This run uses the ASAP7 PDK with modified .lib files. The gates' delay, capacitance and power values were changed, so the results differ from those of the original ASAP7. The other PDK files (.lef, .gds, wire RC) are unchanged.

===== src/rtl/strobe_latch_bank_if.sv =====
// Request/status bundle between the bus-cycle FSM (master) and the strobe
// latch bank (slave).
interface strobe_latch_bank_if #(
  parameter int unsigned CHANNELS = 4
);
  logic [CHANNELS-1:0] SET;
  logic [CHANNELS-1:0] RESET;
  logic                ABORT;
  logic [CHANNELS-1:0] OUT;
  logic [CHANNELS-1:0] PENDING;
  logic                SLOW_RISE;
  logic                SLOW_FALL;

  modport master (
    output SET, RESET, ABORT,
    input  OUT, PENDING, SLOW_RISE, SLOW_FALL
  );

  modport slave (
    input  SET, RESET, ABORT,
    output OUT, PENDING, SLOW_RISE, SLOW_FALL
  );
endinterface


===== src/rtl/strobe_latch_bank.sv =====
// Bank of bus-strobe latches. Set/clear requests from the bus-cycle FSM are
// held pending and applied on a chosen edge of the synchronised slow bus
// clock, with per-channel polarity, a minimum asserted time and an abort.
module strobe_latch_bank #(
  parameter int unsigned         CHANNELS    = 4,
  parameter int unsigned         SYNC_STAGES = 2,
  parameter logic [CHANNELS-1:0] SET_EDGE    = '0,
  parameter logic [CHANNELS-1:0] CLR_EDGE    = '1,
  parameter logic [CHANNELS-1:0] ACTIVE_LOW  = '1,
  parameter int unsigned         MIN_HOLD    = 3
) (
  input  logic               CLK,
  input  logic               clocked_reset,
  input  logic               SLOW_CLK,
  strobe_latch_bank_if.slave bus
);

  localparam int unsigned      HW        = (MIN_HOLD > 0) ? $clog2(MIN_HOLD + 1) : 1;
  localparam logic [HW-1:0]    HOLD_INIT = HW'(MIN_HOLD);

  logic [SYNC_STAGES-1:0] sync_q;
  logic                   hist_q;
  logic                   rise;
  logic                   fall;
  logic                   slow_rise_q;
  logic                   slow_fall_q;

  logic [CHANNELS-1:0]    asserted_q, asserted_d;
  logic [CHANNELS-1:0]    pend_set_q, pend_set_d;
  logic [CHANNELS-1:0]    pend_clr_q, pend_clr_d;
  logic [HW-1:0]          hold_q [CHANNELS];
  logic [HW-1:0]          hold_d [CHANNELS];
  logic [CHANNELS-1:0]    out_q;
  logic [CHANNELS-1:0]    set_edge;
  logic [CHANNELS-1:0]    clr_edge;

  assign rise = sync_q[SYNC_STAGES-1] & ~hist_q;
  assign fall = ~sync_q[SYNC_STAGES-1] & hist_q;

  // Channels act on the registered edge pulses, so a request issued in the
  // cycle a SLOW_RISE/SLOW_FALL pulse is visible is served by that pulse.
  assign set_edge = (SET_EDGE & {CHANNELS{slow_fall_q}}) | (~SET_EDGE & {CHANNELS{slow_rise_q}});
  assign clr_edge = (CLR_EDGE & {CHANNELS{slow_fall_q}}) | (~CLR_EDGE & {CHANNELS{slow_rise_q}});

  // Synchronise SLOW_CLK and register one-cycle edge pulses.
  always_ff @(posedge CLK or posedge clocked_reset) begin
    if (clocked_reset) begin
      sync_q      <= '0;
      hist_q      <= 1'b0;
      slow_rise_q <= 1'b0;
      slow_fall_q <= 1'b0;
    end else begin
      sync_q      <= {sync_q[SYNC_STAGES-2:0], SLOW_CLK};
      hist_q      <= sync_q[SYNC_STAGES-1];
      slow_rise_q <= rise;
      slow_fall_q <= fall;
    end
  end

  // Next channel state: requests first, then the qualifying edge, abort last.
  always_comb begin
    asserted_d = asserted_q;
    pend_set_d = pend_set_q;
    pend_clr_d = pend_clr_q;
    hold_d     = hold_q;
    for (int unsigned i = 0; i < CHANNELS; i++) begin
      if (hold_q[i] != '0) begin
        hold_d[i] = hold_q[i] - HW'(1);
      end
      if (bus.RESET[i]) begin
        pend_set_d[i] = 1'b0;
        if (asserted_q[i]) begin
          pend_clr_d[i] = 1'b1;
        end
      end else if (bus.SET[i]) begin
        pend_clr_d[i] = 1'b0;
        if (!asserted_q[i]) begin
          pend_set_d[i] = 1'b1;
        end
      end
      // Set and clear pendings are mutually exclusive, so at most one fires.
      if (set_edge[i] && pend_set_d[i]) begin
        asserted_d[i] = 1'b1;
        pend_set_d[i] = 1'b0;
        hold_d[i]     = HOLD_INIT;
      end else if (clr_edge[i] && pend_clr_d[i] && (hold_q[i] == '0)) begin
        asserted_d[i] = 1'b0;
        pend_clr_d[i] = 1'b0;
      end
    end
    if (bus.ABORT) begin
      asserted_d = '0;
      pend_set_d = '0;
      pend_clr_d = '0;
      for (int unsigned i = 0; i < CHANNELS; i++) begin
        hold_d[i] = '0;
      end
    end
  end

  // Channel state and polarity-adjusted strobe outputs.
  always_ff @(posedge CLK or posedge clocked_reset) begin
    if (clocked_reset) begin
      asserted_q <= '0;
      pend_set_q <= '0;
      pend_clr_q <= '0;
      out_q      <= ACTIVE_LOW;
      for (int unsigned i = 0; i < CHANNELS; i++) begin
        hold_q[i] <= '0;
      end
    end else begin
      asserted_q <= asserted_d;
      pend_set_q <= pend_set_d;
      pend_clr_q <= pend_clr_d;
      out_q      <= asserted_d ^ ACTIVE_LOW;
      for (int unsigned i = 0; i < CHANNELS; i++) begin
        hold_q[i] <= hold_d[i];
      end
    end
  end

  assign bus.OUT       = out_q;
  assign bus.PENDING   = pend_set_q | pend_clr_q;
  assign bus.SLOW_RISE = slow_rise_q;
  assign bus.SLOW_FALL = slow_fall_q;

endmodule


===== src/flat_wrapper.sv =====
// flat-port wrapper written by rule: the top's interface ports become plain ports
module strobe_latch_bank_flat 
#(
  parameter int unsigned         CHANNELS    = 4,
  parameter int unsigned         SYNC_STAGES = 2,
  parameter logic [CHANNELS-1:0] SET_EDGE    = '0,
  parameter logic [CHANNELS-1:0] CLR_EDGE    = '1,
  parameter logic [CHANNELS-1:0] ACTIVE_LOW  = '1,
  parameter int unsigned         MIN_HOLD    = 3
)
  (CLK, clocked_reset, SLOW_CLK, bus_SET, bus_RESET, bus_ABORT, bus_OUT, bus_PENDING, bus_SLOW_RISE, bus_SLOW_FALL);
  strobe_latch_bank_if #(.CHANNELS(CHANNELS)) bus_i ();
  input  logic CLK;
  input  logic clocked_reset;
  input  logic SLOW_CLK;
  input wire logic [$bits(bus_i.SET)-1:0] bus_SET;
  input wire logic [$bits(bus_i.RESET)-1:0] bus_RESET;
  input wire logic [$bits(bus_i.ABORT)-1:0] bus_ABORT;
  output wire logic [$bits(bus_i.OUT)-1:0] bus_OUT;
  output wire logic [$bits(bus_i.PENDING)-1:0] bus_PENDING;
  output wire logic [$bits(bus_i.SLOW_RISE)-1:0] bus_SLOW_RISE;
  output wire logic [$bits(bus_i.SLOW_FALL)-1:0] bus_SLOW_FALL;
  assign bus_i.SET = bus_SET;
  assign bus_i.RESET = bus_RESET;
  assign bus_i.ABORT = bus_ABORT;
  assign bus_OUT = bus_i.OUT;
  assign bus_PENDING = bus_i.PENDING;
  assign bus_SLOW_RISE = bus_i.SLOW_RISE;
  assign bus_SLOW_FALL = bus_i.SLOW_FALL;
  strobe_latch_bank #(.CHANNELS(CHANNELS), .SYNC_STAGES(SYNC_STAGES), .SET_EDGE(SET_EDGE), .CLR_EDGE(CLR_EDGE), .ACTIVE_LOW(ACTIVE_LOW), .MIN_HOLD(MIN_HOLD)) u_core (.CLK(CLK), .clocked_reset(clocked_reset), .SLOW_CLK(SLOW_CLK), .bus(bus_i));
endmodule

===== config.mk =====
export PLATFORM = asap7
export DESIGN_NAME = strobe_latch_bank_flat
export DESIGN_NICKNAME = d
export VERILOG_FILES = /design/src/rtl/strobe_latch_bank_if.sv /design/src/rtl/strobe_latch_bank.sv /design/src/flat_wrapper.sv
export SDC_FILE = /design/constraint.sdc
export NUM_CORES = 1
export LEC_CHECK = 0
export BUFFER_PORTS_ARGS = -buffer_cell BUFx2_ASAP7_75t_R
export CAP_MARGIN = 20
export CORE_MARGIN = 1
export CORE_UTILIZATION = 50
export CORNER = TC
export DETAILED_ROUTE_END_ITERATION = 12
export GPL_TIMING_DRIVEN = 0
export PLACE_DENSITY = 0.74
export RECOVER_POWER = 25
export SLEW_MARGIN = 20
export SYNTH_ARGS = -nofsm -noshare
export SYNTH_HDL_FRONTEND = slang
export SYNTH_SLANG_ARGS = --single-unit
export TC_NLDM_LIB_FILES = /design/modified/asap7sc7p5t_AO_RVT_TT_nldm_211120.lib /design/modified/asap7sc7p5t_INVBUF_RVT_TT_nldm_220122.lib /design/modified/asap7sc7p5t_OA_RVT_TT_nldm_211120.lib /design/modified/asap7sc7p5t_SIMPLE_RVT_TT_nldm_211120.lib /design/modified/asap7sc7p5t_SEQ_RVT_TT_nldm_220123.lib

===== constraint.sdc =====
# times in ps, capacitances in fF
create_clock -name CLK -period 210 [get_ports CLK]
set_input_delay 42 -clock CLK [delete_from_list [all_inputs] [get_ports CLK]]
set_output_delay 42 -clock CLK [all_outputs]
set_load 0.5 [all_outputs]

===== asap7_excerpts/config.mk =====
# Excerpt of asap7/config.mk
# A value set with ?= is a default, which the design's own settings replace.
export DONT_USE_CELLS          = *x1p*_ASAP7* *xp*_ASAP7*
export DONT_USE_CELLS          += SDF* ICG*
export PLACE_DENSITY ?= 0.60
export MIN_ROUTING_LAYER       ?= M2
export MIN_CLK_ROUTING_LAYER   ?= M4
export MAX_ROUTING_LAYER       ?= M7

===== asap7_excerpts/tech.lef =====
# Excerpt of asap7/lef/asap7_tech_1x_201209.lef
LAYER M2
  TYPE ROUTING ;
  DIRECTION HORIZONTAL ;
  WIDTH 0.018 ;
  PITCH 0.045 0.036 ;
END M2
LAYER M3
  TYPE ROUTING ;
  DIRECTION VERTICAL ;
  PITCH 0.036 ;
  WIDTH 0.018 ;
END M3
LAYER M4
  TYPE ROUTING ;
  DIRECTION HORIZONTAL ;
  PITCH 0.048 ;
  WIDTH 0.024 ;
END M4
LAYER M5
  TYPE ROUTING ;
  DIRECTION VERTICAL ;
  PITCH 0.048 ;
  WIDTH 0.024 ;
END M5
LAYER M6
  TYPE ROUTING ;
  DIRECTION HORIZONTAL ;
  PITCH 0.064 ;
  WIDTH 0.032 ;
END M6
LAYER M7
  TYPE ROUTING ;
  DIRECTION VERTICAL ;
  PITCH 0.064 ;
  WIDTH 0.032 ;
  TYPE ROUTING ;
  DIRECTION VERTICAL ;
END M7
# Excerpt of asap7/lef/asap7sc7p5t_28_R_1x_220121a.lef
SITE asap7sc7p5t
  CLASS CORE ;
  SIZE 0.054 BY 0.270 ;
END asap7sc7p5t

===== asap7_excerpts/setRC.tcl =====
# Excerpt of asap7/setRC.tcl
# Resistance in kohm and capacitance in fF, per um of wire. Final timing uses extracted values instead.
set_layer_rc -layer M2 -resistance 4.62311E-02 -capacitance 1.84542E-01
set_layer_rc -layer M3 -resistance 3.63251E-02 -capacitance 1.53955E-01
set_layer_rc -layer M4 -resistance 2.03083E-02 -capacitance 1.89434E-01
set_layer_rc -layer M5 -resistance 1.93005E-02 -capacitance 1.71593E-01
set_layer_rc -layer M6 -resistance 1.18619E-02 -capacitance 1.76146E-01
set_layer_rc -layer M7 -resistance 1.25311E-02 -capacitance 1.47030E-01
set_wire_rc -signal -resistance 3.23151E-02 -capacitance 1.73323E-01
set_wire_rc -clock -resistance 5.13971E-02 -capacitance 1.44549E-01

===== asap7_excerpts/modified/cells.lib =====
/* modified .lib (not the original values) */
/* Excerpt of the modified library that the flow read. It holds, for a selection of cell families,
   the type with the most instances after synthesis of the first run. Some cells of the worst setup
   path after layout of the first run are included. Delay tables are given for some arcs of that
   path, cut to the rows and columns near its slews and loads. Further tables are examples, with
   their first few index points only. Units and nominal conditions, the same in each file, are given
   once. Everything else is left out. */
/* /design/modified/asap7sc7p5t_AO_RVT_TT_nldm_211120.lib (modified) */
library (asap7sc7p5t_AO_RVT_TT_nldm_211120) {
  delay_model : table_lookup;
  capacitive_load_unit (1,ff);
  leakage_power_unit : "1pW";
  time_unit : "1ps";
  voltage_unit : "1V";
  nom_voltage : 0.7;
  lu_table_template (delay_template_7x7_x1) {
    variable_1 : input_net_transition;
    variable_2 : total_output_net_capacitance;
  }
  power_lut_template (power_template_7x7_x1) {
    variable_1 : input_transition_time;
    variable_2 : total_output_net_capacitance;
  }
  cell (AOI21x1_ASAP7_75t_R) {
    area : 0.11664;
    leakage_power () {
      value : 140.924;
    }
    pin (Y) {
      direction : output;
      function : "(!A1 * !B) + (!A2 * !B)";
      max_capacitance : 23.04;
      timing () {
        related_pin : "A1";
        timing_sense : negative_unate;
        timing_type : combinational;
        cell_rise (delay_template_7x7_x1) {
          index_1 ("5, 10");
          index_2 ("0.36, 0.72, 1.44");
          values ( \
            "8.14175, 9.66436, 12.59", \
            "9.38451, 10.8927, 13.8358" \
          );
        }
      }
      internal_power () {
        related_pin : "B";
        when : "(!A1 * !A2)";
        rise_power (power_template_7x7_x1) {
          index_1 ("5, 10, 20");
          index_2 ("0.36, 0.72");
          values ( \
            "0.164877, 0.167443", \
            "0.161143, 0.164334", \
            "0.160973, 0.160933" \
          );
        }
      }
    }
    pin (A1) {
      direction : input;
      capacitance : 1.26827;
      rise_capacitance : 1.25267;
      fall_capacitance : 1.26827;
    }
    pin (A2) {
      direction : input;
      capacitance : 1.09815;
      rise_capacitance : 1.09815;
      fall_capacitance : 1.09721;
    }
    pin (B) {
      direction : input;
      capacitance : 1.29318;
      rise_capacitance : 1.29318;
      fall_capacitance : 1.29094;
    }
  }
}
/* /design/modified/asap7sc7p5t_INVBUF_RVT_TT_nldm_220122.lib (modified) */
library (asap7sc7p5t_INVBUF_RVT_TT_nldm_211120) {
  lu_table_template (delay_template_7x7_x1) {
    variable_1 : input_net_transition;
    variable_2 : total_output_net_capacitance;
  }
  power_lut_template (power_template_7x7_x1) {
    variable_1 : input_transition_time;
    variable_2 : total_output_net_capacitance;
  }
  cell (BUFx12f_ASAP7_75t_R) {
    area : 0.26244;
    leakage_power () {
      value : 687.578;
    }
    pin (Y) {
      direction : output;
      function : "A";
      max_capacitance : 368.64;
    }
    pin (A) {
      direction : input;
      capacitance : 2.95203;
      rise_capacitance : 2.95203;
      fall_capacitance : 2.95018;
    }
  }
  cell (BUFx3_ASAP7_75t_R) {
    area : 0.08748;
    pin (Y) {
      direction : output;
      function : "A";
      max_capacitance : 92.16;
      timing () {
        related_pin : "A";
        timing_sense : positive_unate;
        timing_type : combinational;
        cell_rise (delay_template_7x7_x1) {
          index_1 ("10, 20, 40");
          index_2 ("1.44, 2.88");
          values ( \
            "22.9247, 26.1342", \
            "27.3351, 30.5126", \
            "34.3403, 37.6125" \
          );
        }
      }
    }
    pin (A) {
      direction : input;
      capacitance : 0.793283;
      rise_capacitance : 0.793283;
      fall_capacitance : 0.793253;
    }
  }
  cell (INVx1_ASAP7_75t_R) {
    area : 0.04374;
    leakage_power () {
      value : 63.9485;
    }
    pin (Y) {
      direction : output;
      function : "!A";
      max_capacitance : 46.08;
      timing () {
        related_pin : "A";
        timing_sense : negative_unate;
        timing_type : combinational;
        cell_rise (delay_template_7x7_x1) {
          index_1 ("5, 10");
          index_2 ("0.72, 1.44, 2.88");
          values ( \
            "6.00922, 8.56189, 13.5507", \
            "7.56844, 10.1058, 15.0622" \
          );
        }
      }
      internal_power () {
        related_pin : "A";
        rise_power (power_template_7x7_x1) {
          index_1 ("5, 10, 20");
          index_2 ("0.72, 1.44, 2.88");
          values ( \
            "0.0948293, 0.0973105, 0.0989867", \
            "0.0906649, 0.0930056, 0.0937225", \
            "0.0892047, 0.0906844, 0.0936257" \
          );
        }
      }
    }
    pin (A) {
      direction : input;
      capacitance : 0.68812;
      rise_capacitance : 0.68812;
      fall_capacitance : 0.687808;
    }
  }
}
/* /design/modified/asap7sc7p5t_OA_RVT_TT_nldm_211120.lib (modified) */
library (asap7sc7p5t_OA_RVT_TT_nldm_211120) {
  lu_table_template (delay_template_7x7_x1) {
    variable_1 : input_net_transition;
    variable_2 : total_output_net_capacitance;
  }
  cell (OA21x2_ASAP7_75t_R) {
    area : 0.10206;
    leakage_power () {
      value : 259.62;
    }
    pin (Y) {
      direction : output;
      function : "(A1 * B) + (A2 * B)";
      max_capacitance : 92.16;
      timing () {
        related_pin : "A1";
        timing_sense : positive_unate;
        timing_type : combinational;
        cell_rise (delay_template_7x7_x1) {
          index_1 ("5, 10, 20");
          index_2 ("1.44, 2.88, 5.76");
          values ( \
            "24.6108, 28.9139, 36.3824", \
            "26.3854, 30.6855, 38.1448", \
            "30.2478, 34.4826, 41.955" \
          );
        }
      }
    }
    pin (A1) {
      direction : input;
      capacitance : 0.698902;
      rise_capacitance : 0.689403;
      fall_capacitance : 0.698902;
    }
    pin (A2) {
      direction : input;
      capacitance : 0.736963;
      rise_capacitance : 0.735744;
      fall_capacitance : 0.736963;
    }
    pin (B) {
      direction : input;
      capacitance : 0.721544;
      rise_capacitance : 0.721544;
      fall_capacitance : 0.71204;
    }
  }
}
/* /design/modified/asap7sc7p5t_SIMPLE_RVT_TT_nldm_211120.lib (modified) */
library (asap7sc7p5t_SIMPLE_RVT_TT_nldm_211120) {
  lu_table_template (delay_template_7x7_x1) {
    variable_1 : input_net_transition;
    variable_2 : total_output_net_capacitance;
  }
  cell (AND2x2_ASAP7_75t_R) {
    area : 0.08748;
    leakage_power () {
      value : 263.623;
    }
    pin (Y) {
      direction : output;
      function : "(A * B)";
      max_capacitance : 92.16;
      timing () {
        related_pin : "A";
        timing_sense : positive_unate;
        timing_type : combinational;
        cell_rise (delay_template_7x7_x1) {
          index_1 ("5, 10, 20");
          index_2 ("1.44, 2.88");
          values ( \
            "15.3048, 18.127", \
            "16.2589, 19.0726", \
            "18.0771, 20.886" \
          );
        }
      }
    }
    pin (A) {
      direction : input;
      capacitance : 0.478493;
      rise_capacitance : 0.478493;
      fall_capacitance : 0.465402;
    }
    pin (B) {
      direction : input;
      capacitance : 0.521059;
      rise_capacitance : 0.520765;
      fall_capacitance : 0.521059;
    }
  }
  cell (NAND2x1_ASAP7_75t_R) {
    area : 0.08748;
    leakage_power () {
      value : 164.224;
    }
    pin (Y) {
      direction : output;
      function : "(!A) + (!B)";
      max_capacitance : 46.08;
      timing () {
        related_pin : "B";
        timing_sense : negative_unate;
        timing_type : combinational;
        cell_rise (delay_template_7x7_x1) {
          index_1 ("20, 40");
          index_2 ("0.72, 1.44, 2.88");
          values ( \
            "11.1791, 14.0951, 19.0273", \
            "14.9318, 18.9103, 25.1044" \
          );
        }
      }
    }
    pin (A) {
      direction : input;
      capacitance : 0.871361;
      rise_capacitance : 0.871361;
      fall_capacitance : 0.839494;
    }
    pin (B) {
      direction : input;
      capacitance : 0.871491;
      rise_capacitance : 0.870182;
      fall_capacitance : 0.871491;
    }
  }
  cell (NOR2x1_ASAP7_75t_R) {
    area : 0.08748;
    leakage_power () {
      value : 127.197;
    }
    pin (Y) {
      direction : output;
      function : "(!A * !B)";
      max_capacitance : 46.08;
      timing () {
        related_pin : "A";
        timing_sense : negative_unate;
        timing_type : combinational;
        cell_rise (delay_template_7x7_x1) {
          index_1 ("5, 10, 20");
          index_2 ("0.72, 1.44, 2.88");
          values ( \
            "10.8255, 14.098, 20.545", \
            "12.5793, 15.8777, 22.3581", \
            "15.3639, 19.0341, 25.5493" \
          );
        }
      }
    }
    pin (A) {
      direction : input;
      capacitance : 1.17159;
      rise_capacitance : 1.12758;
      fall_capacitance : 1.17159;
    }
    pin (B) {
      direction : input;
      capacitance : 1.1901;
      rise_capacitance : 1.1901;
      fall_capacitance : 1.18721;
    }
  }
  cell (OR2x2_ASAP7_75t_R) {
    area : 0.08748;
    leakage_power () {
      value : 231.286;
    }
    pin (Y) {
      direction : output;
      function : "(A) + (B)";
      max_capacitance : 92.16;
      timing () {
        related_pin : "A";
        timing_sense : positive_unate;
        timing_type : combinational;
        cell_rise (delay_template_7x7_x1) {
          index_1 ("5, 10");
          index_2 ("1.44, 2.88, 5.76");
          values ( \
            "14.3914, 17.0155, 21.7098", \
            "15.7636, 18.4002, 23.0966" \
          );
        }
      }
    }
    pin (A) {
      direction : input;
      capacitance : 0.461112;
      rise_capacitance : 0.450867;
      fall_capacitance : 0.461112;
    }
    pin (B) {
      direction : input;
      capacitance : 0.473895;
      rise_capacitance : 0.473895;
      fall_capacitance : 0.472799;
    }
  }
  cell (TIEHIx1_ASAP7_75t_R) {
    area : 0.04374;
    leakage_power () {
      value : 1.03466;
    }
    pin (H) {
      direction : output;
      function : "1";
    }
  }
}
/* /design/modified/asap7sc7p5t_SEQ_RVT_TT_nldm_220123.lib (modified) */
library (asap7sc7p5t_SEQ_RVT_TT_nldm_220123) {
  lu_table_template (delay_template_7x7) {
    variable_1 : input_net_transition;
    variable_2 : total_output_net_capacitance;
  }
  power_lut_template (passive_power_template_7x1) {
    variable_1 : input_transition_time;
  }
  cell (DFFASRHQNx1_ASAP7_75t_R) {
    area : 0.37908;
    leakage_power () {
      value : 383.778;
    }
    pin (QN) {
      direction : output;
      function : "IQN";
      max_capacitance : 46.08;
      timing () {
        related_pin : "CLK";
        timing_sense : non_unate;
        timing_type : rising_edge;
        cell_fall (delay_template_7x7) {
          index_1 ("40, 80");
          index_2 ("1.44, 2.88, 5.76");
          values ( \
            "57.172, 64.7183, 75.8698", \
            "63.9931, 71.5416, 82.6961" \
          );
        }
      }
    }
    pin (CLK) {
      direction : input;
      capacitance : 0.578624;
      rise_capacitance : 0.578624;
      fall_capacitance : 0.57637;
      internal_power () {
        when : "(!D * !RESETN * !SETN * !QN)";
        rise_power (passive_power_template_7x1) {
          index_1 ("5, 10, 20");
          values ( \
            "0.165549, 0.163747, 0.160721" \
          );
        }
      }
    }
    pin (D) {
      direction : input;
      capacitance : 0.702099;
      rise_capacitance : 0.702099;
      fall_capacitance : 0.698444;
    }
    pin (RESETN) {
      direction : input;
      capacitance : 0.924737;
      rise_capacitance : 0.924737;
      fall_capacitance : 0.921655;
    }
    pin (SETN) {
      direction : input;
      capacitance : 1.34931;
      rise_capacitance : 1.34655;
      fall_capacitance : 1.34931;
    }
    ff (IQN,IQNN) {
      clear : "!SETN";
      clocked_on : "CLK";
      next_state : "!D";
      preset : "!RESETN";
    }
  }
}

# results with the modified .lib
* Word level (Yosys, flattened, before mapping)
Cells that the tools add are included.
** Storage, ports and cells
- Bits in registers :: 29
- Input bits :: 12
- Output and inout port bits :: 10
** Cells by class
- $add $sub $neg :: 4
- Mux-type cells :: 56
- Bitwise logic cells :: 6
- Reduce and logical (&&, ||, !) cells :: 24
** Operator list (count)
- 1-bit two-way mux :: 44
- 2-bit two-way mux :: 8
- 1-bit logical AND :: 12
- 4-bit two-way mux :: 3
- 3-bit nonzero test :: 4
- 2-bit zero test :: 4
- 8-bit two-way mux :: 1
- 2-bit nonzero test :: 4
- 2-bit by 1-bit subtractor with 2-bit output (second input constant) :: 4
- 4-bit NOT :: 1
- 4-bit bitwise OR :: 1
- 1-bit AND :: 2
- 1-bit NOT :: 2

* Longest topological paths before layout
Gate-level depths: netlist of the first run.
- Depth after elaboration :: 8
- Depth in mapped cells :: 5
- Gate-level depth less buffers :: 3

* Worst setup path before layout of the first run
Ideal clock, no wire load.
- Path type :: reg-to-reg
- Start point :: register u_core.asserted_q[0]
- End point :: register u_core.asserted_q[0]
- Arrival :: 143.8 ps
- Setup slack :: 48.5 ps
- Cell stages (with the launch flop) :: 4
- Cell sequence :: DFFASRHQNx1 -> INVx1 -> OA211x2 -> OA31x2
** On the way
- Cells in the longest elaborated chain, start to end :: 7
- Elaborated cells on any way between the ends :: 11
- Classes of those cells :: mux: 8; reduce/logical: 3
** RTL lines
- start: declaration :: line strobe_latch_bank.sv:28 : logic [CHANNELS-1:0] asserted_q, asserted_d;
- start signal: assignment :: line strobe_latch_bank.sv:112 : asserted_q <= asserted_d;
- 1-bit two-way mux :: line strobe_latch_bank.sv:72 : if (asserted_q[i]) begin
- 1-bit two-way mux :: line strobe_latch_bank.sv:70 : if (bus.RESET[i]) begin
- 1-bit logical AND (2 in a row) :: line strobe_latch_bank.sv:86 : end else if (clr_edge[i] && pend_clr_d[i] && (hold_q[i] == '0)) begin
- 1-bit two-way mux :: line strobe_latch_bank.sv:86
- 1-bit two-way mux (*) :: line strobe_latch_bank.sv:82 : if (set_edge[i] && pend_set_d[i]) begin
- 4-bit two-way mux (*) :: line strobe_latch_bank.sv:91 : if (bus.ABORT) begin
- net u_core.asserted_d[0] :: line strobe_latch_bank.sv:28
Mark *: on every way through the listed nets, which the timed path passes. The rest lies on a longest branch.
A chain may end at the register's enable or synchronous reset.

* Worst setup path in the final report of the first run
- Start point :: register u_core.pend_clr_q[3]
- End point :: output port bus_PENDING[3]
** On the way
- Cells in the longest elaborated chain, start to end :: 1
** RTL lines
- start: declaration :: line strobe_latch_bank.sv:30 : logic [CHANNELS-1:0] pend_clr_q, pend_clr_d;
- start signal: assignment :: line strobe_latch_bank.sv:114 : pend_clr_q <= pend_clr_d;
- 4-bit bitwise OR :: line strobe_latch_bank.sv:123 : assign bus.PENDING = pend_set_q | pend_clr_q;
- end: declaration :: line flat_wrapper.sv:20 : output wire logic [$bits(bus_i.PENDING)-1:0] bus_PENDING;
No other way between the ends.

* Use of the excerpt's cells after synthesis of the first run
** Instances and area
- DFFASRHQNx1 :: count 29, area of all instances 10.993 um^2
- INVx1 :: count 28, area of all instances 1.225 um^2
- AND2x2 :: count 14, area of all instances 1.225 um^2
- AOI21x1 :: count 12, area of all instances 1.400 um^2
- NAND2x1 :: count 12, area of all instances 1.050 um^2
- OA21x2 :: count 8, area of all instances 0.816 um^2
- NOR2x1 :: count 5, area of all instances 0.437 um^2
- OR2x2 :: count 4, area of all instances 0.350 um^2
- BUFx12f :: count 2, area of all instances 0.525 um^2
- TIEHIx1 :: count 1, area of all instances 0.044 um^2
- types not in the excerpt (10) :: count 39, area of all instances 5.774 um^2
- all cells :: count 154, area of all instances 23.838 um^2

* Worst setup path after layout of the first run, arc by arc
Loads are pin plus wire capacitance. Wire resistance can move a delay away from a plain table lookup.
** Launch
- Path type :: reg-to-output
- Launch clock arrival :: 74.6 ps
** Arcs
- DFFASRHQNx1 :: timing arc CLK -> QN, transitions rise -> fall, wire delay to the input 0.0 ps, slew at the input 47.1 ps, load capacitance 2.94 fF, cell delay 66.0 ps
- NAND2x1 :: timing arc B -> Y, transitions fall -> rise, wire delay to the input 0.4 ps, slew at the input 32.5 ps, load capacitance 1.00 fF, cell delay 14.9 ps
- BUFx3 :: timing arc A -> Y, transitions rise -> rise, wire delay to the input 0.1 ps, slew at the input 15.8 ps, load capacitance 0.66 fF, cell delay 23.7 ps
** At the end point
- Arrival :: 179.8 ps
- Required time :: 168.0 ps
- Setup slack :: -11.8 ps

# results with the modified .lib
==> results of run 1 <==
power groups by stage:
stage | Combinational [mW] | Clock (mW) | Sequential, mW
floorplan | 0.0401 | 0 | 0.0807
global placement | 0.0521 | 0 | 0.0815
detailed placement | 0.0546 | 0 | 0.0817
CTS | 0.0604 | 0.121 | 0.0778
global route | 0.0642 | 0.125 | 0.0782
finish | 0.0610 | 0.119 | 0.0778
worst paths after layout:
path	from	endpoint	slack, ps	cells past startpoint
setup / recovery	u_core.pend_clr_q[3]$_DFF_PP0_	bus_PENDING[3]	-12	2
hold / removal	bus_RESET[2]	u_core.pend_set_q[2]$_DFF_PP0_	4	3
setup reg to reg	u_core.bus.SLOW_RISE$_DFF_PP0_	u_core.asserted_q[1]$_DFF_PP0_	15	4
hold reg to reg	u_core.sync_q[0]$_DFF_PP0_	u_core.sync_q[1]$_DFF_PP0_	39	1
max in group asynchronous	clocked_reset	u_core.bus.OUT[2]$_DFF_PP1_	54	5
min in group asynchronous	clocked_reset	u_core.sync_q[0]$_DFF_PP0_	20	3
layout make-up:
| class | instances | share of cell area, % |
|---|---|---|
| plain buffers | 2 | 1.73 |
| clock buffers | 8 | 2.79 |
| inverters | 30 | 4.76 |
| multi-input cells | 91 | 35.3 |
| flip-flops and latches | 29 | 36.2 |
| well taps | 50 | 4.81 |
| tie cells | 29 | 4.18 |
| repair buffers | 37 | 10.2 |
worst reg2reg max path: stages (launching register included):
cell,delay (ps)
DFFASRHQNx1,59
BUFx3,36
OR2x2,22
AOI21x1,21
OA31x2,42
registers in the layout, indices dropped and copies added, names as in the netlist:
register and cells:
u_core.bus.OUT 4, u_core.hold_q 8, u_core.pend_clr_q 4, u_core.pend_set_q 4, u_core.bus.SLOW_FALL 1, u_core.hist_q 1
u_core.asserted_q 4, u_core.bus.SLOW_RISE 1, u_core.sync_q 2
metrics by stage:
stage	hold slack [ps]	power, mW	worst slack, ps
after global routing	1.64	0.268	-19.6
final	4.40	0.258	-11.8
after floorplan	33.4	0.121	45.0
after CTS	1.78	0.259	-16.9
after detailed placement	41.5	0.136	0.112
after global placement	40.1	0.134	-2.79
logic make-up (layout without fill, tap and decap cells):
logic type / Yosys count / count (layout) / synth area share [%]
DFF: 29 / 29 / 46.1
buffers and inverters: 33 / 77 / 8.81
and+or+nand+nor: 39 / 39 / 14.3
AOI/OAI and AO/OA: 52 / 52 / 30.6
other: 1 / 29 / 0.183
placed cells by master, fill, tap and decap left out:
master / synthesis / final
DFFASRHQNx1: 29 / 29
TIEHIx1: 1 / 29
INVx1: 28 / 28
BUFx2: 0 / 24
BUFx3: 0 / 17
AND2x2: 14 / 14
NAND2x1: 12 / 12
AOI21x1: 12 / 12
AO21x1: 12 / 12
OA21x2: 8 / 8
NOR2x1: 5 / 5
OR2x2: 4 / 4
AND3x1: 4 / 4
AOI221x1: 4 / 4
AO211x2: 4 / 4
AO31x2: 4 / 4
OA211x2: 4 / 4
OA31x2: 4 / 4
BUFx12f: 2 / 2
BUFx10: 0 / 2
BUFx6f: 1 / 2
INVx3: 0 / 1
INVx8: 1 / 1
per-layer routing:
metal  vias up  part of all wire [%]
M1         620                     -
M2         878                    35
M3          84                    52
M4          17                   9.3
M5           0                   3.2
M6           0                     0
M7           -                     0
timing repair:
action                                  CTS  global route
resized for setup                         7             3
pin swaps                                 1             0
setup buffers                             7             1
hold buffers                              7             0
hold endpoints to repair                 21             0
endpoints found under the setup margin    6             9
==> results by group, run 1 <==
Status
  – Outcome: finished with violations
  – Failing checks: setup timing

Global route
  – M3 usage in global routing: 14.5%
  – First-pass GRT wire length: 683 µm
  – Overall Global Routing Usage: 6.88%
  – Total grt overflow: 0
  – Number of global-route vias before repair: 1523
  – GR peak layer: M3
  – M2 Track Usage GR: between 10% and 20%
  – Largest net degree at the start of global routing: 13
  – M4 GRT Util: 2.83%

Synthesis
  – Synth Instances: 154
  – Sequential element share of the synthesized area: 46.1%
  – Top cell types by occurrence after synthesis: DFFASRHQNx1, INVx1, AND2x2
  – #FFs+latches synth: 29
  – Synth area leaders: DFFASRHQNx1, AOI21x1, AND2x2
  – Mean Syn Cell Area: 0.155 µm²
  – Count of cell types in the netlist: 20
  – Synth warn: 1
  – Count leader, synth: DFFASRHQNx1
  – Cell area after synthesis: 23.8 µm²
  – Yosys top cell by area: DFFASRHQNx1
  – Post-synth top flop: DFFASRHQNx1
  – Post-synth top area share: 46.1%
  – Async SR Flop Fraction: between 90% and 100%

Layout
  – Nets: 237
  – Final Non-Filler Cells: 276
  – Design area: between 30 and 40 µm²
  – Fillers: 225
  – Area taken by multi-input logic gates: 10.7 µm²
  – Layout area overhead: 27.2%
  – Fraction of layout instances using a drive strength above 1: between 40 and 50%
  – Util after Layout: between 60% and 70%
  – Register area: 11.0 µm²
  – Antenna Cells: 0

Floorplan
  – Die Wd: 8.90 µm
  – Die area: just under 80 µm²
  – Core footprint: 46.3 µm²
  – Core Rows: 25
  – Initial Util: 51.5%
  – Die Y: 8.90 µm
  – Ports: 22

Critical path
  – Worst Setup Path Type: register to primary output
  – Buf/Inv on CP: 1
  – CP top delay family: flip-flops
  – CP arrival: 180 ps
  – Crit-path max FO: 3
  – Critical-path cell list: NAND2x1 > BUFx3
  – Startpoint Class: register
  – CP required: 168 ps
  – CP Capture Type: primary output
  – Slowest cell on crit path: DFFASRHQNx1
  – CP max stage delay: 66 ps

Placed design
  – Inst Count DP: 254
  – Hpwl dp: 312 µm
  – IO buf count: 20
  – Placed instance area: approximately 28 µm²
  – Gpl congestion: 0.545

Timing
  – Fin crit period: 222 ps
  – Setup TNS: -33.2 ps
  – Setup violators final: 4
  – Clk_skew: 8.18 ps
  – Slew Limit Fails: 0
  – PnR worst setup slack: -11.8 ps
  – RSZ-0062 raised after global routing: true
  – Peak Freq: 4510 MHz
  – Worst-Margin Slew: roughly 110 ps
  – Hold Vio Cnt, Final: 0
  – Relative slew slack: 66.8%
  – Final Cycle Share: 106%

Drt
  – Routed wl M4: 38 µm
  – Final WL: slightly above 400 µm
  – Wl on M2: between 100 and 150 µm
  – Via count: 1599
  – Routed Antenna Nets: 0
  – DRT iter0 DRCs: 21
  – DR WL M3: 214 µm
  – DR WL/cell: 1.48 µm
  – DRC Markers: 0
  – TritonRoute pass-1 iters: 2
  – Via density: 5.79

Clock tree
  – Clk root buf: BUFx2
  – Clock Pin Slew Worst Setup and Hold Paths: 47 ps
  – Htree depth: 2
  – CTS buffer count: 5
  – Clock Latency Late Sink: 75 ps
  – Clock sinks: 29
  – CTS tree: done
  – Bufs on Longest Clock Path: 2

Pwr
  – Logic pwr share: 23.7%
  – Net Sw Frac: a little over two fifths
  – Leakage power: 27.3 nW
  – Internal power: 0.147 mW
  – Clock network power share: between 40% and 50%
  – Switching power: roughly 0.11 mW
  – Reg power frac: 30.2%
  – Pwr/cell area: 8500 mW/mm²
  – VDD IR max: 0.00258 V

Worst hold path
  – Worst Hold Class: input pin to register

Flow run
  – Max Cap Viol: 0
Power figures use the tool's default switching activity.
==> run 2, diff against run 1 <==
--- a/config.mk
+++ b/config.mk
@@ -12,7 +12,7 @@
 export CORNER = TC
 export DETAILED_ROUTE_END_ITERATION = 12
 export GPL_TIMING_DRIVEN = 0
-export PLACE_DENSITY = 0.74
+export PLACE_DENSITY = 0.81
 export RECOVER_POWER = 25
 export SLEW_MARGIN = 20
 export SYNTH_ARGS = -nofsm -noshare
# results with the modified .lib
==> run 2 against run 1 <==
  * Critical path type unchanged
  * The run still ends with setup timing unresolved
  * Hold slack improved by 1.1 ps
  * Die area unchanged
  * Setup slack improved by 0.090 ps
  * Utilization increased by 0.76 points
  * Final area increased by 1.2%
  * Global-route usage increased by 0.15 points
  * Critical path depth unchanged
==> results by group, run 2 (synthesis gave the netlist of run 1 again) <==
Drt
  – Via count: 1546 (-3.3%)
  – DR WL/cell: 1.44 µm (-2.9%)
  – Routed Antenna Nets: 0 (unchanged)
  – Final WL: 399 µm (-2.2%)
  – Via density: 5.56 (-4.0%)
  – TritonRoute pass-1 iters: 2 (unchanged)
  – DRC Markers: 0 (unchanged)
  – DRT iter0 DRCs: 22 (+4.8%)

Worst hold path
  – Hold EP: u_core.pend_clr_q[3]$_DFF_PP0_
  – Min-Delay Path Depth: 3 (unchanged)
  – Worst Hold Class: input pin to register
  – Min-Delay Startpoint: bus_SET[3]

Critical path
  – Startpoint Class: register
  – CP top delay family: flip-flops
  – CP arrival: 180 ps (about the same)
  – CP Capture Type: primary output
  – Critical-path cell list: NAND2x1 > BUFx3
  – Reg2reg end: u_core.asserted_q[1]$_DFF_PP0_
  – CP required: 168 ps (about the same)
  – Crit-path max FO: 4 (+1)
  – Critical path depth: 2 (unchanged)
  – R2R Path Start: u_core.bus.SLOW_RISE$_DFF_PP0_
  – Worst Setup Path Type: register to primary output
  – Buf/Inv on CP: 1 (unchanged)
  – Reg2reg setup slack: 13 ps (-2 ps)
  – CP max stage delay: 67 ps (about the same)
  – Slowest cell on crit path: DFFASRHQNx1
  – R2R cell count: 4 (unchanged)

Timing
  – Slew Limit Fails: 0 (unchanged)
  – Worst hold slack: 5.52 ps (+1.12 ps)
  – Hold Vio Cnt, Final: 0 (unchanged)
  – Fin crit period: 222 ps (-0.0899 ps)
  – Worst-Margin Slew: 87.1 ps (-19.3 ps)
  – Final Cycle Share: 106% (about the same)
  – Setup violators final: 6 (+2)
  – Clk_skew: 7.43 ps (-0.752 ps)
  – Relative slew slack: 72.8% (+6.0 points)
  – Setup TNS: -47.3 ps (-14.1 ps)
  – Peak Freq: 4510 MHz (about the same)
  – RSZ-0062 raised after global routing: true
  – PnR worst setup slack: -11.7 ps (+0.0899 ps)

Placed design
  – Gpl congestion: 0.501 (-8.1%)
  – Hpwl dp: 299 µm (-4.4%)
  – IO buf count: 20 (unchanged)
  – Placement Setup Slack: 6.65 ps (+6.54 ps)

Status
  – Outcome: finished with violations
  – Failing checks: setup timing

Clock tree
  – Clock Pin Slew Worst Setup and Hold Paths: 49 ps (+2 ps)
  – Bufs on Longest Clock Path: 2 (unchanged)
  – Clock sinks: 29 (unchanged)
  – Clk root buf: BUFx2
  – Htree depth: 2 (unchanged)
  – Clock Latency Late Sink: 77 ps (+2 ps)
  – CTS buffer count: 5 (unchanged)
  – CTS tree: done

Floorplan
  – Initial Util: 51.5% (unchanged)
  – Ports: 22 (unchanged)
  – Core footprint: 46.3 µm² (unchanged)
  – Core Rows: 25 (unchanged)
  – Die Wd: 8.90 µm (unchanged)
  – Die area: 79.3 µm² (unchanged)
  – Die Y: 8.90 µm (unchanged)

Layout
  – Fraction of layout instances using a drive strength above 1: 40.8% (+0.52 points)
  – Antenna Cells: 0 (unchanged)
  – Fillers: 237 (+5.3%)
  – Nets: 239 (+0.84%)
  – Largest Register: u_core.hold_q
  – Max reg flops: 8 (unchanged)
  – Layout area overhead: 28.7%
  – Commonest cells after routing, fill and taps aside: DFFASRHQNx1, TIEHIx1, INVx1

Global route
  – Total grt overflow: 0 (unchanged)
  – Overall Global Routing Usage: 7.03% (+0.15 points)
  – Number of global-route vias before repair: 1554 (+2.0%)
  – Largest net degree at the start of global routing: 13 (unchanged)
  – First-pass GRT wire length: 695 µm (+1.8%)

Pwr
  – Pwr/cell area: 9320 mW/mm² (+9.7%)
  – VDD IR max: 0.00273 V (+5.9%)
  – Overall power: 0.286 mW (+11%)
  – Leakage power: 27.8 nW (+2.0%)

Flow run
  – Max Cap Viol: 0 (unchanged)
run 2: cell types whose count changed in the layout (fill, tap and decap cells not counted):
| cell | delta |
|---|---|
| BUFx16f | +1 |
| BUFx3 | +2 |
| BUFx6f | -1 |
run 2: how the worst max path moves through the flow:
stage                                        start                     endpoint  slack (ps)
floorplan                            clocked_reset  u_core.bus.OUT[0]$_DFF_PP1_          45
global placement                     clocked_reset  u_core.bus.OUT[3]$_DFF_PP1_          -2
detailed placement                   clocked_reset  u_core.bus.OUT[1]$_DFF_PP1_           7
CTS                 u_core.pend_clr_q[2]$_DFF_PP0_               bus_PENDING[2]         -16
global route        u_core.pend_clr_q[2]$_DFF_PP0_               bus_PENDING[2]         -20
finish              u_core.pend_clr_q[0]$_DFF_PP0_               bus_PENDING[0]         -12
run 2: report_power, final:
| group | total (mW) | internal (mW) | switching, mW |
|---|---|---|---|
| sequential | 0.0777 | 0.0708 | 0.00685 |
| clock | 0.147 | 0.0747 | 0.0727 |
| combinational | 0.0608 | 0.0234 | 0.0374 |
run 2: timing repair:
action	CTS	global route
setup buffers	8	1
pin swaps	1	0
gates resized for setup	7	4
hold endpoints to repair	22	0
hold buffers	8	0
gates cloned	0	0
setup endpoints to repair	6	10
run 2: area by class of cell:
class	instances	area, µm²	share of cell area (%)
multi-input cells	91	10.7	34.9
inverters	30	1.44	4.71
flip-flops and latches	29	11.0	35.8
well taps	50	1.46	4.75
clock buffers	8	1.09	3.56
plain buffers	2	0.525	1.71
tie cells	29	1.27	4.13
repair buffers	39	3.19	10.4
run 2: through the flow:
step | utilization [%] | std cells | area, µm²
global route | 66.3 | 278 | 30.7
CTS | 66.1 | 277 | 30.6
global placement | 60.4 | 252 | 28.0
finish | 66.3 | 278 | 30.7
detailed placement | 61.1 | 254 | 28.3
floorplan | - | 182 | 25.1
run 2: worst min-delay path, stage by stage:
cell and delay [ps]:
BUFx2 24, AO21x1 21, AOI221x1 14
run 2: routing by layer:
metal	vias up	global-route usage, %	routed length, µm
M1	624	-	-
M2	855	14.4	149
M3	49	14.9	209
M4	18	2.41	26
M5	0	2.58	13
M6	0	0	0
M7	-	0	0
==> run 3, diff against run 2 <==
--- a/config.mk
+++ b/config.mk
@@ -6,13 +6,12 @@
 export NUM_CORES = 1
 export LEC_CHECK = 0
 export BUFFER_PORTS_ARGS = -buffer_cell BUFx2_ASAP7_75t_R
-export CAP_MARGIN = 20
 export CORE_MARGIN = 1
 export CORE_UTILIZATION = 50
 export CORNER = TC
 export DETAILED_ROUTE_END_ITERATION = 12
 export GPL_TIMING_DRIVEN = 0
-export PLACE_DENSITY = 0.81
+export PLACE_DENSITY = 0.83
 export RECOVER_POWER = 25
 export SLEW_MARGIN = 20
 export SYNTH_ARGS = -nofsm -noshare
==> constraint.sdc (replaced) <==
# times in ps, capacitances in fF
create_clock -name CLK -period 180 [get_ports CLK]
set_input_delay 36 -clock CLK [delete_from_list [all_inputs] [get_ports CLK]]
set_output_delay 36 -clock CLK [all_outputs]
set_load 0.5 [all_outputs]
# results with the modified .lib
==> run 3 against run 2 <==
  * Die area is the same
  * The flow still finishes with violations (setup timing)
  * Hold slack gained 0.97 ps
  * Cell count stayed put
  * Via count up 3.3%
==> results by group, run 3 (synthesis gave the netlist of run 1 again) <==
Status
  – Outcome: finished with violations
  – Failing checks: setup timing

Layout
  – Nets: 240 (+0.42%)
  – Largest Register: u_core.hold_q
  – Commonest cells after routing, fill and taps aside: DFFASRHQNx1, TIEHIx1, INVx1
  – Layout area overhead: 27.6%
  – Util after Layout: 65.7% (-0.54 points)
  – Fraction of layout instances using a drive strength above 1: 41.2% (+0.44 points)
  – Antenna Cells: 0 (unchanged)
  – Max reg flops: 8 (unchanged)
  – Fillers: 238 (+0.42%)

Critical path
  – CP arrival: 180 ps (about the same)
  – R2R Path Start: u_core.bus.SLOW_RISE$_DFF_PP0_
  – Reg2reg setup slack: -13 ps (-26 ps)
  – CP Capture Type: primary output
  – Crit-path max FO: 4 (unchanged)
  – CP max stage delay: 68 ps (about the same)
  – Worst Setup Path Type: register to primary output
  – CP required: 144 ps (-24 ps)
  – Critical Path Start: u_core.pend_clr_q[2]$_DFF_PP0_
  – Startpoint Class: register
  – Slowest cell on crit path: DFFASRHQNx1
  – Critical-path cell list: NAND2x1 > BUFx3

Drt
  – TritonRoute pass-1 iters: 2 (unchanged)
  – Wl on M2: 140 µm (-6.0%)
  – Final WL: 405 µm (+1.5%)
  – DRT iter0 DRCs: 2 (-91%)
  – Via count: 1597 (+3.3%)
  – DR WL/cell: 1.46 µm (+1.5%)
  – Routed wl M4: 39 µm (+50%)
  – DR WL M3: 213 µm (+1.9%)
  – Routed Antenna Nets: 0 (unchanged)
  – DRC Markers: 0 (unchanged)
  – Via density: 5.74 (+3.3%)

Timing
  – Fin crit period: 216 ps
  – Slew Limit Fails: 0 (unchanged)
  – Relative slew slack: 72.2% (-0.60 points)
  – RSZ-0062 raised after global routing: true
  – Hold Vio Cnt, Final: 0 (unchanged)
  – Final Cycle Share: 120%
  – Clk_skew: 6.84 ps (-0.582 ps)
  – PnR worst setup slack: -35.8 ps (-24.1 ps)
  – Worst-Margin Slew: 89.0 ps (+1.92 ps)
  – Peak Freq: 4630 MHz
  – Setup violators final: 26 (+20)

Clock tree
  – Clk root buf: BUFx2
  – CTS buffer count: 5 (unchanged)
  – Clock Pin Slew Worst Setup and Hold Paths: 43 ps (-6 ps)
  – Bufs on Longest Clock Path: 2 (unchanged)
  – Clock sinks: 29 (unchanged)
  – CTS tree: done
  – Clock Latency Late Sink: 73 ps (-4 ps)
  – Htree depth: 2 (unchanged)

Pwr
  – Internal power: 0.152 mW (-10%)
  – Overall power: 0.276 mW (-3.4%)
  – Net Sw Frac: 45.1% (+4.2 points)
  – Leakage power: 27.4 nW (-1.6%)
  – Reg power frac: 32.9% (+5.7 points)
  – Logic pwr share: 26.3% (+5.0 points)
  – Switching power: 0.125 mW (+6.6%)
  – Clock network power share: 40.8% (-11 points)
  – VDD IR max: 0.00207 V (-24%)
  – Pwr/cell area: 9080 mW/mm² (-2.6%)

Global route
  – Overall Global Routing Usage: 6.82% (-0.21 points)
  – First-pass GRT wire length: 667 µm (-4.0%)
  – Total grt overflow: 0 (unchanged)
  – Number of global-route vias before repair: 1524 (-1.9%)
  – Largest net degree at the start of global routing: 13 (unchanged)

Worst hold path
  – Min-Delay Startpoint: bus_SET[0]
  – Worst Hold Class: input pin to register

Floorplan
  – Die area: 79.3 µm² (unchanged)
  – Die Wd: 8.90 µm (unchanged)
  – Initial Util: 51.5% (unchanged)
  – Core Rows: 25 (unchanged)
  – Core footprint: 46.3 µm² (unchanged)
  – Ports: 22 (unchanged)
  – Die Y: 8.90 µm (unchanged)

Placed design
  – IO buf count: 20 (unchanged)
  – Hpwl dp: 301 µm (+0.74%)
  – Gpl congestion: 0.503 (+0.26%)

Flow run
  – Max Cap Viol: 0 (unchanged)
## run 3: changes by cell type in the layout (fill, tap and decap cells not counted), moves of 2 or more
cell and delta:
BUFx2 +2, BUFx3 -3, BUFx6f +2, BUFx10 -2
## run 3: through the flow
| stage | std cells | TNS (ps) | hold slack (ps) | setup slack [ps] | instance area, µm² |
|---|---|---|---|---|---|
| floorplan | 182 | 0 | 27.4 | 18.5 | 25.1 |
| global placement | 252 | -101 | 40.0 | -25.5 | 28.0 |
| global route | 278 | -466 | 1.96 | -44.8 | 30.4 |
| CTS | 275 | -347 | 2.10 | -37.2 | 30.1 |
| detailed placement | 254 | -84.7 | 40.8 | -17.6 | 28.3 |
| finish | 278 | -303 | 6.49 | -35.8 | 30.4 |
## run 3: layout make-up
| class | instances | area, µm² | area share, % |
|---|---|---|---|
| multi-input combinational | 91 | 10.7 | 35.2 |
| tie | 29 | 1.27 | 4.17 |
| sequential | 29 | 11.0 | 36.1 |
| inverter | 30 | 1.44 | 4.74 |
| buffer | 2 | 0.525 | 1.72 |
| tap | 50 | 1.46 | 4.79 |
| timing repair buffer | 40 | 3.41 | 11.2 |
| clock buffer | 7 | 0.612 | 2.01 |
## run 3: power by group through the flow
stage | Sequential, mW | Combinational, mW | Clock, mW
floorplan | 0.0941 | 0.0468 | 0
finish | 0.0909 | 0.0725 | 0.113
global route | 0.0914 | 0.0764 | 0.122
detailed placement | 0.0954 | 0.0632 | 0
CTS | 0.0910 | 0.0711 | 0.114
global placement | 0.0953 | 0.0608 | 0
## run 3: repair_timing
action                                  CTS  global route
endpoints found under the hold margin    23             2
resized for setup                        11             3
endpoints found under the setup margin   10            30
pin swaps                                13             2
setup buffers                             7             1
hold buffers                              8             2
## run 3: path summary, 6_finish.rpt
check	end	cells past startpoint
max in group asynchronous	u_core.bus.OUT[3]$_DFF_PP1_	5
setup reg to reg	u_core.asserted_q[3]$_DFF_PP0_	4
hold / removal	u_core.pend_clr_q[0]$_DFF_PP0_	3
min in group asynchronous	u_core.sync_q[1]$_DFF_PP0_	3
setup / recovery	bus_PENDING[2]	2
hold reg to reg	u_core.sync_q[1]$_DFF_PP0_	1
## run 3: worst max-delay path, delay by kind of cell (launching register included)
kind,cells,cell delay [ps]
DFF,1,68
and+or+nand+nor,1,15
buffers and inverters,1,23
## run 3: metal layers
layer / GRT usage, % / vias up / share of wire [%]
M1: - / 625 / -
M2: 13.6 / 871 / 35
M3: 14.6 / 88 / 53
M4: 1.99 / 13 / 9.6
M5: 2.91 / 0 / 3.0
M6: 0 / 0 / 0
M7: 0 / - / 0
